<file path="src/rtl/fix_pkg.sv">
// Shared types and constants for the FIX transmit arbiter slice.
// Holds the FSM state enum, field widths and parameter defaults.
package fix_pkg;

    localparam int ID_W        = 2;
    localparam int LEN_W       = 16;
    localparam int DEF_NUM_REQ = 2;
    localparam int DEF_TIMEOUT = 64;

    typedef enum logic {
        ST_IDLE = 1'b0,
        ST_XFER = 1'b1
    } state_e;

    function automatic logic [LEN_W-1:0] sat_inc(input logic [LEN_W-1:0] v);
        return (v == '1) ? v : v + LEN_W'(1);
    endfunction

endpackage

</file>
<file path="src/rtl/fix_rr_arbiter.sv">
// Combinational round-robin selector: the search starts one past the
// previous winner and wraps, returning a one-hot grant.
module fix_rr_arbiter
    import fix_pkg::*;
#(
    parameter int NUM_REQ = DEF_NUM_REQ,
    localparam int IDX_W  = (NUM_REQ > 1) ? $clog2(NUM_REQ) : 1
) (
    input  logic [NUM_REQ-1:0] req_i,
    input  logic [IDX_W-1:0]   last_i,
    output logic [NUM_REQ-1:0] gnt_o
);

    logic             found;
    logic [IDX_W-1:0] idx;

    // NOTE: every variable written here gets a default first, so no path infers a latch.
    always_comb begin
        gnt_o = '0;
        found = 1'b0;
        idx   = '0;
        for (int off = 1; off <= NUM_REQ; off++) begin
            idx = IDX_W'((int'(last_i) + off) % NUM_REQ);
            if (!found && req_i[idx]) begin
                gnt_o[idx] = 1'b1;
                found      = 1'b1;
            end
        end
    end

endmodule

</file>
<file path="src/rtl/fix_tx_arbiter.sv">
// Message-granular arbiter that lets several FIX session engines share one
// TOE transmit FIFO, with idle timeout, length count and overflow flag.
module fix_tx_arbiter
    import fix_pkg::*;
#(
    parameter int NUM_REQ = DEF_NUM_REQ,
    parameter int TIMEOUT = DEF_TIMEOUT
) (
    input  logic                    clk,
    input  logic                    rst,
    input  logic [NUM_REQ-1:0]      req_i,
    input  logic [NUM_REQ-1:0]      fifo_write_i,
    input  logic [8*NUM_REQ-1:0]    message_i,
    input  logic [NUM_REQ-1:0]      end_i,
    input  logic [ID_W*NUM_REQ-1:0] id_i,
    input  logic                    fifo_full_i,
    output logic [NUM_REQ-1:0]      gnt_o,
    output logic [NUM_REQ-1:0]      fifo_full_o,
    output logic                    fifo_write_o,
    output logic [7:0]              message_o,
    output logic                    end_o,
    output logic [ID_W-1:0]         id_o,
    output logic [LEN_W-1:0]        msg_len_o,
    output logic                    abort_o,
    output logic                    overflow_o
);

    localparam int IDX_W = (NUM_REQ > 1) ? $clog2(NUM_REQ) : 1;
    localparam int TO_W  = $clog2(TIMEOUT + 1);

    state_e             state_q, state_d;
    logic [NUM_REQ-1:0] gnt_q, gnt_d;
    logic [IDX_W-1:0]   last_q, last_d;
    logic [ID_W-1:0]    id_q, id_d;
    logic               wr_q, wr_d;
    logic [7:0]         msg_q, msg_d;
    logic               end_q, end_d;
    logic [LEN_W-1:0]   cnt_q, cnt_d;
    logic [LEN_W-1:0]   len_q, len_d;
    logic [TO_W-1:0]    idle_q, idle_d;
    logic               abort_q, abort_d;
    logic               ovf_q, ovf_d;

    logic [NUM_REQ-1:0] rr_gnt;
    logic [ID_W-1:0]    win_id;
    logic [IDX_W-1:0]   cur_idx;
    logic               g_wr, g_end;
    logic [7:0]         g_byte;

    fix_rr_arbiter #(.NUM_REQ(NUM_REQ)) u_rr (
        .req_i  (req_i),
        .last_i (last_q),
        .gnt_o  (rr_gnt)
    );

    // Select the granted requester's inputs with constant indices only.
    always_comb begin
        win_id  = '0;
        cur_idx = '0;
        g_wr    = 1'b0;
        g_end   = 1'b0;
        g_byte  = '0;
        for (int k = 0; k < NUM_REQ; k++) begin
            if (rr_gnt[k]) win_id = id_i[ID_W*k +: ID_W];
            if (gnt_q[k]) begin
                cur_idx = IDX_W'(k);
                g_wr    = fifo_write_i[k];
                g_end   = end_i[k];
                g_byte  = message_i[8*k +: 8];
            end
        end
    end

    always_comb begin
        state_d = state_q;
        gnt_d   = gnt_q;
        last_d  = last_q;
        id_d    = id_q;
        wr_d    = 1'b0;
        msg_d   = msg_q;
        end_d   = 1'b0;
        cnt_d   = cnt_q;
        len_d   = '0;
        idle_d  = idle_q;
        abort_d = 1'b0;
        ovf_d   = ovf_q;
        unique case (state_q)
            ST_IDLE: begin
                if (|req_i) begin
                    state_d = ST_XFER;
                    gnt_d   = rr_gnt;
                    id_d    = win_id;
                    cnt_d   = '0;
                    idle_d  = '0;
                end
            end
            ST_XFER: begin
                if (g_wr && fifo_full_i) begin
                    ovf_d = 1'b1;
                end else if (g_wr) begin
                    wr_d   = 1'b1;
                    msg_d  = g_byte;
                    cnt_d  = sat_inc(cnt_q);
                    idle_d = '0;
                    if (g_end) begin
                        end_d   = 1'b1;
                        len_d   = cnt_d;
                        state_d = ST_IDLE;
                        gnt_d   = '0;
                        last_d  = cur_idx;
                    end
                end else if (!fifo_full_i) begin
                    // Stalled cycles are excluded so backpressure never causes an abort.
                    if (idle_q == TO_W'(TIMEOUT - 1)) begin
                        abort_d = 1'b1;
                        state_d = ST_IDLE;
                        gnt_d   = '0;
                        last_d  = cur_idx;
                        idle_d  = '0;
                    end else begin
                        idle_d = idle_q + TO_W'(1);
                    end
                end
            end
            default: state_d = ST_IDLE;
        endcase
    end

    // NOTE: sequential state uses non-blocking assignments only, so every flop sees pre-edge values.
    always_ff @(posedge clk or negedge rst) begin
        if (!rst) begin
            state_q <= ST_IDLE;
            gnt_q   <= '0;
            last_q  <= IDX_W'(NUM_REQ - 1);
            id_q    <= '0;
            wr_q    <= 1'b0;
            msg_q   <= '0;
            end_q   <= 1'b0;
            cnt_q   <= '0;
            len_q   <= '0;
            idle_q  <= '0;
            abort_q <= 1'b0;
            ovf_q   <= 1'b0;
        end else begin
            state_q <= state_d;
            gnt_q   <= gnt_d;
            last_q  <= last_d;
            id_q    <= id_d;
            wr_q    <= wr_d;
            msg_q   <= msg_d;
            end_q   <= end_d;
            cnt_q   <= cnt_d;
            len_q   <= len_d;
            idle_q  <= idle_d;
            abort_q <= abort_d;
            ovf_q   <= ovf_d;
        end
    end

    assign gnt_o        = gnt_q;
    assign fifo_full_o  = ~gnt_q | {NUM_REQ{fifo_full_i}};
    assign fifo_write_o = wr_q;
    assign message_o    = msg_q;
    assign end_o        = end_q;
    assign id_o         = id_q;
    assign msg_len_o    = len_q;
    assign abort_o      = abort_q;
    assign overflow_o   = ovf_q;

endmodule

</file>
<file path="config.mk">
export PLATFORM = asap7
export DESIGN_NAME = fix_tx_arbiter
export DESIGN_NICKNAME = d
export VERILOG_FILES = /design/src/rtl/fix_pkg.sv /design/src/rtl/fix_rr_arbiter.sv /design/src/rtl/fix_tx_arbiter.sv
export SDC_FILE = /design/constraint.sdc
export NUM_CORES = 1
export LEC_CHECK = 0
export ABC_CLOCK_PERIOD_IN_PS = 280
export BUFFER_PORTS_ARGS = -buffer_cell BUFx2_ASAP7_75t_R
export CAP_MARGIN = 10
export CORE_MARGIN = 2
export CORE_UTILIZATION = 51
export CORNER = TC
export DETAILED_ROUTE_END_ITERATION = 8
export PLACE_DENSITY = 0.75
export SLEW_MARGIN = 10
export SYNTH_ARGS = -nofsm -noshare
export SYNTH_HDL_FRONTEND = slang
export SYNTH_HIERARCHICAL = 1
export SYNTH_MINIMUM_KEEP_SIZE = 0
export SYNTH_SLANG_ARGS = --single-unit
</file>
<file path="constraint.sdc">
# times in ps, capacitances in fF
create_clock -name clk -period 280 [get_ports clk]
set_input_delay 56 -clock clk [delete_from_list [all_inputs] [get_ports clk]]
set_output_delay 56 -clock clk [all_outputs]
set_load 1 [all_outputs]
</file>
==> impl_metrics.toml, run 1 <==
[clocking]
cts.reportedPaths.clkPinSlew_ps = 29
ctsLongestPathBuffers = 2
cts_tree = "built"
clock_tree.root_cell = "BUFx2"
cts_htree_levels = 3
clk_latency_ps = 61
cts_sinks = 57
post_cts_hold_buffer_count = 0
cts_inserted_buffers = 9

[floorplan]
dieWidth_um = 13.2
design.die.area_um2 = 175
core_region_area_um2 = 81.3
number_of_core_rows = 33
die_height_um = 13.2
io_pins = 63
floorplan.initialDensity = 0.533

[layout]
sequential_cell_area_um2 = 21.6
finalNetCount = 486
multi_input_area_um2 = 18.4
post_route_cells_drive_above_1_share = 0.423
layout.cells.most_common = "BUFx2"
final_cell_mix = "72 x BUFx2, 60 x INVx1, 57 x DFFASRHQNx1, 57 x TIEHIx1, 32 x BUFx3"
num-fill-cells = 460
finish.utilization = 0.700
antennaDiodeCount = 0
layout.cells.non_filler = 527
area_growth_syn_to_layout_pct = 31.2

[critical_path]
worstSetupPathType = "register to register"
crit_path_end_kind = "register"
slowest_stage_cell_on_the_critical_path = "DFFASRHQNx1"
setup.worst_path.start = "cnt_q[0]"
worstReg2RegEnd = "cnt_q[15]"
crit_chain = "OR5x1 -> OR4x1 -> OR3x1 -> INVx2 -> AO21x1 -> OA211x2"
critical_path.startpoint_type = "register"
r2r_setup_slack_ps = -6
worstPathArrival_ps = 330
slowest_delay_ps = 66
worst-endpoint-required_ps = 324
crit_fanout = 3
reg2reg_depth = 6
reg_to_reg_start = "cnt_q[0]"
critPathCapture = "cnt_q[15]"

[global_route]
m4_usage = 0.0372
total_global_routing_overflow = 0
top_usage_layer = "M2"
via_count_of_the_first_global_routing_pass = 2917
grt_use_m3 = 0.115
largest_net_degree_at_the_start_of_global_routing = 37
globalRoutem2Util = 0.130
grt_first_pass_wirelength_um = 1410
global_route.usage.total = 0.0611

[pwr]
powerDensity_nw_per_um2 = 10600
vdd.ir_drop.worst_v = 0.00242
finalPower_uw = 602
static-leakage-power_uw = 0.0485

[placement]
detailedPlacementHpwl_um = 684
numPortBuffers = 62
post-place-cells = 504
gp_routability_congestion = 0.553

[status]
failed_checks = "setup timing"
status = "complete, but fails checks"

[timing]
skew_ps = 5.69
fmax_mhz = 3490
worst-slew-pin-transition_ps = 106
holdWs_ps = 3.77
finalMaxSlewViolations = 0
setup_violations = 5
tns_ps = -10.2
post-route-period-util = 1.02
layout_min_cycle_time_ps = 286
grt_setup_unrepaired = "yes"
slew_headroom = 0.669
hold_viol = 0
fin_ws_ps = -6.44

[yosys]
async_set_or_reset_flop_fraction_in_the_synthesized_netlist = 1.00
yosys_register_bits = 57
syn_avg_cell_area_um2 = 0.144
yosys_warning_count = 33
share_of_the_synthesized_area_in_the_top_cell_type = 0.498
synthesis.instances = 301
yosys.cell_types.count = 31
post-synth-top-area-cell = "DFFASRHQNx1"
post_synth_main_area_contributors = "DFFASRHQNx1 50%, OA21x2 6.6%, INVx1 6.1%, AO21x1 4.2%, XNOR2x2 4.1%"
mappedNetlistArea_um2 = 43.4
seq_area_frac_synth = 0.498
dominantRegCellSynth = "DFFASRHQNx1"

[worst_hold_path]
hp_class = "primary input to asynchronous set/reset pin"

[route]
dr_total_vias = 3261
drt_wl_total_um = 915
route.detailed.vias_per_inst = 6.19
dr.pass1.iters = 4
residual_drc_count = 0
drtAntennaViolNets = 0
detail_route.wl_per_cell_um = 1.74
detail_route.iter0.violations = 107

[job]
maxCapViolations = 0
[critical path: cells and delay by family (launching register included)]
family / cells / cell delay, ps
simple gates: 3 / 142
flops: 1 / 66
compound gates: 2 / 49
buf+inv: 1 / 13
[how the worst min path moves through the flow]
stage	start	end	slack [ps]	depth (start not counted)
6_report	rst	gnt_o[0]	4	1
2_1_floorplan	rst	last_q	29	0
5_1_grt	rst	gnt_o[0]	0.7	1
3_3_place_gp	overflow_o	overflow_o	69	2
4_1_cts	rst	gnt_o[0]	2	1
3_5_place_dp	overflow_o	overflow_o	70	2
[power breakdown]
group | internal, µW | total, µW | switching [µW]
clock network | 87.6 | 174 | 86.2
registers | 210 | 233 | 23.1
logic | 106 | 195 | 89.3
[metrics by stage]
step	instance area [µm²]	setup WS (ps)
6_report	56.9	-6.44
2_1_floorplan	46.0	-36.0
4_1_cts	55.9	-5.13
5_1_grt	56.9	-11.4
3_5_place_dp	54.2	-0.992
3_3_place_gp	54.2	5.10
[Yosys cell counts, drive strengths merged (8+ instances only)]
library cell  number
NOR2               8
AND3              10
AND2              15
OR2                9
BUF               11
DFFASRHQN         57
XNOR2             11
AO32               8
OR3               11
OA21              28
INV               64
AO221              9
AO21              21
[routing by layer]
layer  routed length (µm)  vias up  part of all wire
M1                      -     1253                 -
M2                    325     1763              0.36
M4                    129       31              0.14
M5                     23        0             0.025
M6                      0        0                 0
M3                    436      214              0.48
M7                      0        -                 0
[cells by family after synthesis]
family,synth area share
xor gates and xnor gates,0.0518
AOI/OAI and AO/OA,0.210
buffers and inverters,0.0878
other,0.00101
DFF,0.498
and+or+nand+nor,0.151
[layout make-up]
| type | instances | area share |
|---|---|---|
| Clock buffer | 14 | 0.0256 |
| Sequential cell | 57 | 0.380 |
| Timing Repair Buffer | 99 | 0.141 |
| Tie cell | 57 | 0.0438 |
| Tap cell | 66 | 0.0338 |
| Inverter | 64 | 0.0510 |
| Clock inverter | 1 | 0.00154 |
| Multi-Input combinational cell | 169 | 0.323 |
[sequential cells by signal (all words and copies together), names as in the netlist]
register,cells
idle_q,7
gnt_o,2
end_o,1
overflow_o,1
state_q,1
msg_len_o,16
cnt_q,16
fifo_write_o,1
abort_o,1
id_o,2
message_o,8
last_q,1
[timing repair]
item | in CTS | in global routing
gates resized for setup | 0 | 10
gates cloned | 0 | 2
pin swaps | 1 | 10
setup endpoints to repair | 8 | 29
setup buffers | 2 | 4
Power figures use the tool's default switching activity.
==> run 2, diff against run 1 <==
- CELL_PAD_IN_SITES_DETAIL_PLACEMENT: unset -> 1
- CELL_PAD_IN_SITES_GLOBAL_PLACEMENT: unset -> 2
- CORE_UTILIZATION: 51 -> 34
==> impl_metrics.toml, run 2 (synthesized netlist as in run 1, its figures left out) <==
[status]
status = "complete, but fails checks"
failed_checks = "setup timing"

[job]
maxCapViolations = 0

[critical_path]
crit_path_end_kind = "register"
r2r_setup_slack_ps = -0.7
reg_to_reg_start = "cnt_q[0]"
worstReg2RegEnd = "cnt_q[15]"
slowest_delay_ps = 62
crit_fanout = 3
critical_path.startpoint_type = "register"
worst-endpoint-required_ps = 324
worstPathArrival_ps = 325
slowest_stage_cell_on_the_critical_path = "DFFASRHQNx1"
reg2reg_depth = 6
worstSetupPathType = "register to register"
crit_chain = "OR5x1 -> OR4x1 -> OR3x1 -> INVx2 -> AO21x1 -> OA211x2"

[layout]
final_cell_mix = "63 x BUFx2, 60 x INVx1, 57 x DFFASRHQNx1, 57 x TIEHIx1, 34 x BUFx3"
finalNetCount = 486
num-fill-cells = 860
antennaDiodeCount = 0
layout.cell_area.non_filler_um2 = 57.6
post_route_cells_drive_above_1_share = 0.425
layout.cells.most_common = "BUFx2"
area_growth_syn_to_layout_pct = 32.8

[placement]
detailedPlacementHpwl_um = 778
numPortBuffers = 62
gp_routability_congestion = 0.556
standard_cell_area_after_detailed_placement_um2 = 55.1

[route]
route.detailed.vias_per_inst = 5.84
dr_total_vias = 3170
drtAntennaViolNets = 0
residual_drc_count = 0
drt_wl_total_um = 982
detail_route.wl_per_cell_um = 1.81
dr.pass1.iters = 4
detail_route.iter0.violations = 47

[pwr]
finalPower_uw = 630
pwr-share-comb = 0.308
pwr-share-clk = 0.321
vdd.ir_drop.worst_v = 0.00390
switching_share = 0.314
p_seq_frac = 0.371
internal_power_uw = 432
static-leakage-power_uw = 0.0486
powerDensity_nw_per_um2 = 10900
total_switching_power_uw = 198

[clocking]
clk_latency_ps = 61
cts_tree = "built"
post_cts_hold_buffer_count = 0
cts_htree_levels = 3
ctsLongestPathBuffers = 2
cts_inserted_buffers = 9
clock_tree.root_cell = "BUFx4"
cts_sinks = 57
cts.reportedPaths.clkPinSlew_ps = 19

[timing]
worst-slew-pin-transition_ps = 97.9
grt_setup_unrepaired = "yes"
post-route-period-util = 1.00
slew_headroom = 0.694
fmax_mhz = 3560
skew_ps = 4.37
hold_viol = 0
tns_ps = -0.675
setup_violations = 1
fin_ws_ps = -0.675
holdWs_ps = 4.97
layout_min_cycle_time_ps = 281
finalMaxSlewViolations = 0

[floorplan]
design.die.area_um2 = 234
floorplan.initialDensity = 0.349
core_region_area_um2 = 124
dieWidth_um = 15.3
die_height_um = 15.3
number_of_core_rows = 41
io_pins = 63

[global_route]
via_count_of_the_first_global_routing_pass = 3114
grt_first_pass_wirelength_um = 1550
largest_net_degree_at_the_start_of_global_routing = 24
total_global_routing_overflow = 0
global_route.usage.total = 0.0532

[worst_hold_path]
hp_class = "primary input to asynchronous set/reset pin"
[run 2: cell types whose count changed in the layout (fill, tap and decap cells not counted), sizes merged]
cell,previous run,this run
NOR2,9,8
BUF,113,114
[run 2: final cells by class]
class                      instances  area, µm²  share of cell area
multi-input combinational        168       18.3               0.318
clock buffer                      14       1.75              0.0304
inverter                          64       2.89              0.0502
clock inverter                     1     0.0729             0.00127
tap                               82       2.39              0.0415
tie                               57       2.49              0.0433
sequential                        57       21.6               0.375
timing repair buffer             100       8.05               0.140
[run 2: critical path: cells and delay by family (launching register included)]
kind / cells / cell delay, ps
compound gates: 2 / 47
buf+inv: 1 / 12
flops: 1 / 62
simple gates: 3 / 142
[run 2: power groups by stage]
stage | clock network, µW | logic, µW | registers [µW]
global route | 214 | 208 | 236
detailed placement | 0 | 196 | 238
finish | 202 | 194 | 234
floorplan | 0 | 140 | 236
global placement | 0 | 196 | 238
CTS | 206 | 197 | 234
[run 2: routing by layer]
| metal | wire length [µm] | vias up | GRT usage |
|---|---|---|---|
| M3 | 432 | 141 | 0.0976 |
| M4 | 114 | 30 | 0.0310 |
| M5 | 34 | 0 | 0.0220 |
| M1 | - | 1253 | - |
| M7 | 0 | - | 0 |
| M2 | 400 | 1746 | 0.113 |
| M6 | 0 | 0 | 0 |
[run 2: timing repair]
action | in CTS | in global routing
gates cloned | 0 | 0
gates resized for setup | 0 | 5
endpoints found under the setup margin | 1 | 27
setup buffers | 0 | 4
[run 2: through the flow]
stage               worst slack (ps)  cells  utilization
detailed placement             0.238    524        0.443
global route                   -6.84    543        0.463
CTS                           -0.536    539        0.458
global placement                4.68    524        0.443
finish                        -0.675    543        0.463
floorplan                      -36.0    357            -
[run 2: worst max-delay path by stage]
stage	startpoint	to	slack [ps]	cells after the start
6_report	cnt_q[0]	cnt_q[15]	-0.7	6
5_1_grt	cnt_q[0]	cnt_q[15]	-7	6
4_1_cts	cnt_q[0]	cnt_q[15]	-0.5	6
3_5_place_dp	cnt_q[7]	cnt_q[15]	0.2	6
3_3_place_gp	cnt_q[7]	cnt_q[15]	5	6
2_1_floorplan	cnt_q[0]	cnt_q[15]	-36	8
==> run 3, diff against run 2 <==
- MAX_ROUTING_LAYER: unset -> M5
- TNS_END_PERCENT: unset -> 5
==> impl_metrics.toml, run 3 (synthesized netlist as in run 1, its figures left out) <==
[clocking]
postCtsSetupRepairBufs = 0
clock_tree.root_cell = "BUFx4"
clk_latency_ps = 61
cts_sinks = 57
cts.reportedPaths.clkPinSlew_ps = 21
cts_tree = "built"
cts_inserted_buffers = 9
post_cts_hold_buffer_count = 0
ctsLongestPathBuffers = 2
cts_htree_levels = 3

[timing]
worst-slew-pin-transition_ps = 90.3
finalMaxSlewViolations = 0
grt_setup_unrepaired = "yes"
slew_headroom = 0.718
skew_ps = 3.69
fmax_mhz = 3510
post-route-period-util = 1.02
tns_ps = -4.92
fin_ws_ps = -4.92
layout_min_cycle_time_ps = 285
hold_viol = 0
setup_violations = 1

[global_route]
top_usage_layer = "M2"
largest_net_degree_at_the_start_of_global_routing = 22
via_count_of_the_first_global_routing_pass = 3253
total_global_routing_overflow = 0
global_route.usage.total = 0.0713
grt_use_m3 = 0.0996
grt_first_pass_wirelength_um = 1620
globalRoutem2Util = 0.113
m4_usage = 0.0395

[worst_hold_path]
hp_class = "primary input to asynchronous set/reset pin"

[pwr]
static-leakage-power_uw = 0.0477
powerDensity_nw_per_um2 = 11100
vdd.ir_drop.worst_v = 0.00376

[layout]
finalNetCount = 483
num-fill-cells = 842
post_route_cells_drive_above_1_share = 0.423
layout.cell_area.non_filler_um2 = 57.2
area_growth_syn_to_layout_pct = 31.8
final_cell_mix = "63 x BUFx2, 60 x INVx1, 57 x DFFASRHQNx1, 57 x TIEHIx1, 32 x BUFx3"
layout.cells.most_common = "BUFx2"
antennaDiodeCount = 0

[floorplan]
core_region_area_um2 = 124
number_of_core_rows = 41
dieWidth_um = 15.3
die_height_um = 15.3
design.die.area_um2 = 234
floorplan.initialDensity = 0.349
io_pins = 63

[critical_path]
worst-endpoint-required_ps = 324
critical_path.startpoint_type = "register"
crit_chain = "OR5x1 -> OR4x1 -> OR3x1 -> INVx2 -> AO21x1 -> OA211x2"
crit_path_end_kind = "register"
slowest_delay_ps = 63
slowest_stage_cell_on_the_critical_path = "DFFASRHQNx1"
worstPathArrival_ps = 329
crit_fanout = 3
r2r_setup_slack_ps = -5
worstSetupPathType = "register to register"

[route]
residual_drc_count = 0
drt_wl_total_um = 1000
detail_route.wl_per_cell_um = 1.86
detail_route.iter0.violations = 116
dr_total_vias = 3210
dr.pass1.iters = 4
drtAntennaViolNets = 0
route.detailed.vias_per_inst = 5.93

[placement]
detailedPlacementHpwl_um = 777
gp_routability_congestion = 0.638
standard_cell_area_after_detailed_placement_um2 = 55.0
numPortBuffers = 62

[status]
failed_checks = "setup timing"
status = "complete, but fails checks"

[job]
maxCapViolations = 0
==> run 3: changes by cell type in the layout (fill, tap and decap cells not counted), sizes merged <==
cell	before	now
BUF	114	110
INV	65	67
==> run 3: final timing paths <==
kind                         startpoint  cells after the start             to
setup / recovery               cnt_q[7]                      6      cnt_q[15]
hold / removal                      rst                      1   msg_len_o[3]
setup reg to reg               cnt_q[7]                      6      cnt_q[15]
hold reg to reg              overflow_o                      2     overflow_o
max in group asynchronous           rst                      2  msg_len_o[15]
min in group clk           message_i[2]                      3   message_o[2]
==> run 3: repair_timing <==
item	CTS	global route
pin swaps	2	10
endpoints found under the setup margin	5	21
resized for setup	1	6
==> run 3: where the power goes <==
group | internal (µW) | switching, µW | leakage, µW
sequential | 211 | 22.3 | 0.00852
clock | 110 | 95.2 | 0.00232
combinational | 104 | 90.1 | 0.0368
==> run 3: cell type report <==
cell class	count	area [µm²]	area share
sequential	57	21.6	0.378
multi-input combinational	168	18.2	0.319
timing repair buffer	97	7.73	0.135
inverter	64	2.89	0.0505
tie	57	2.49	0.0436
tap	82	2.39	0.0418
clock buffer	13	1.60	0.0281
clock inverter	3	0.233	0.00408
==> run 3: worst max-delay path: cells and delay by family, from the launching register on <==
kind	cells	cell delay, ps
simple gates	3	144
flops	1	63
compound gates	2	48
buf+inv	1	12
==> run 3: through the flow <==
step,utilization,hold slack (ps),worst slack [ps],cells,total power [µW]
floorplan,-,29.3,-36.0,357,375
global placement,0.442,68.3,3.47,525,432
detailed placement,0.442,69.9,-2.46,525,434
CTS,0.457,2.82,-5.20,541,637
global route,0.460,1.56,-12.5,541,658
finish,0.460,3.09,-4.92,541,633
==> run 3: metal layers <==
layer  routed length [µm]  vias up  share of wire
M7                      0        -              0
M6                      0        0              0
M5                     33        0          0.033
M4                    137       32           0.14
M3                    443      144           0.44
M2                    390     1787           0.39
M1                      -     1247              -
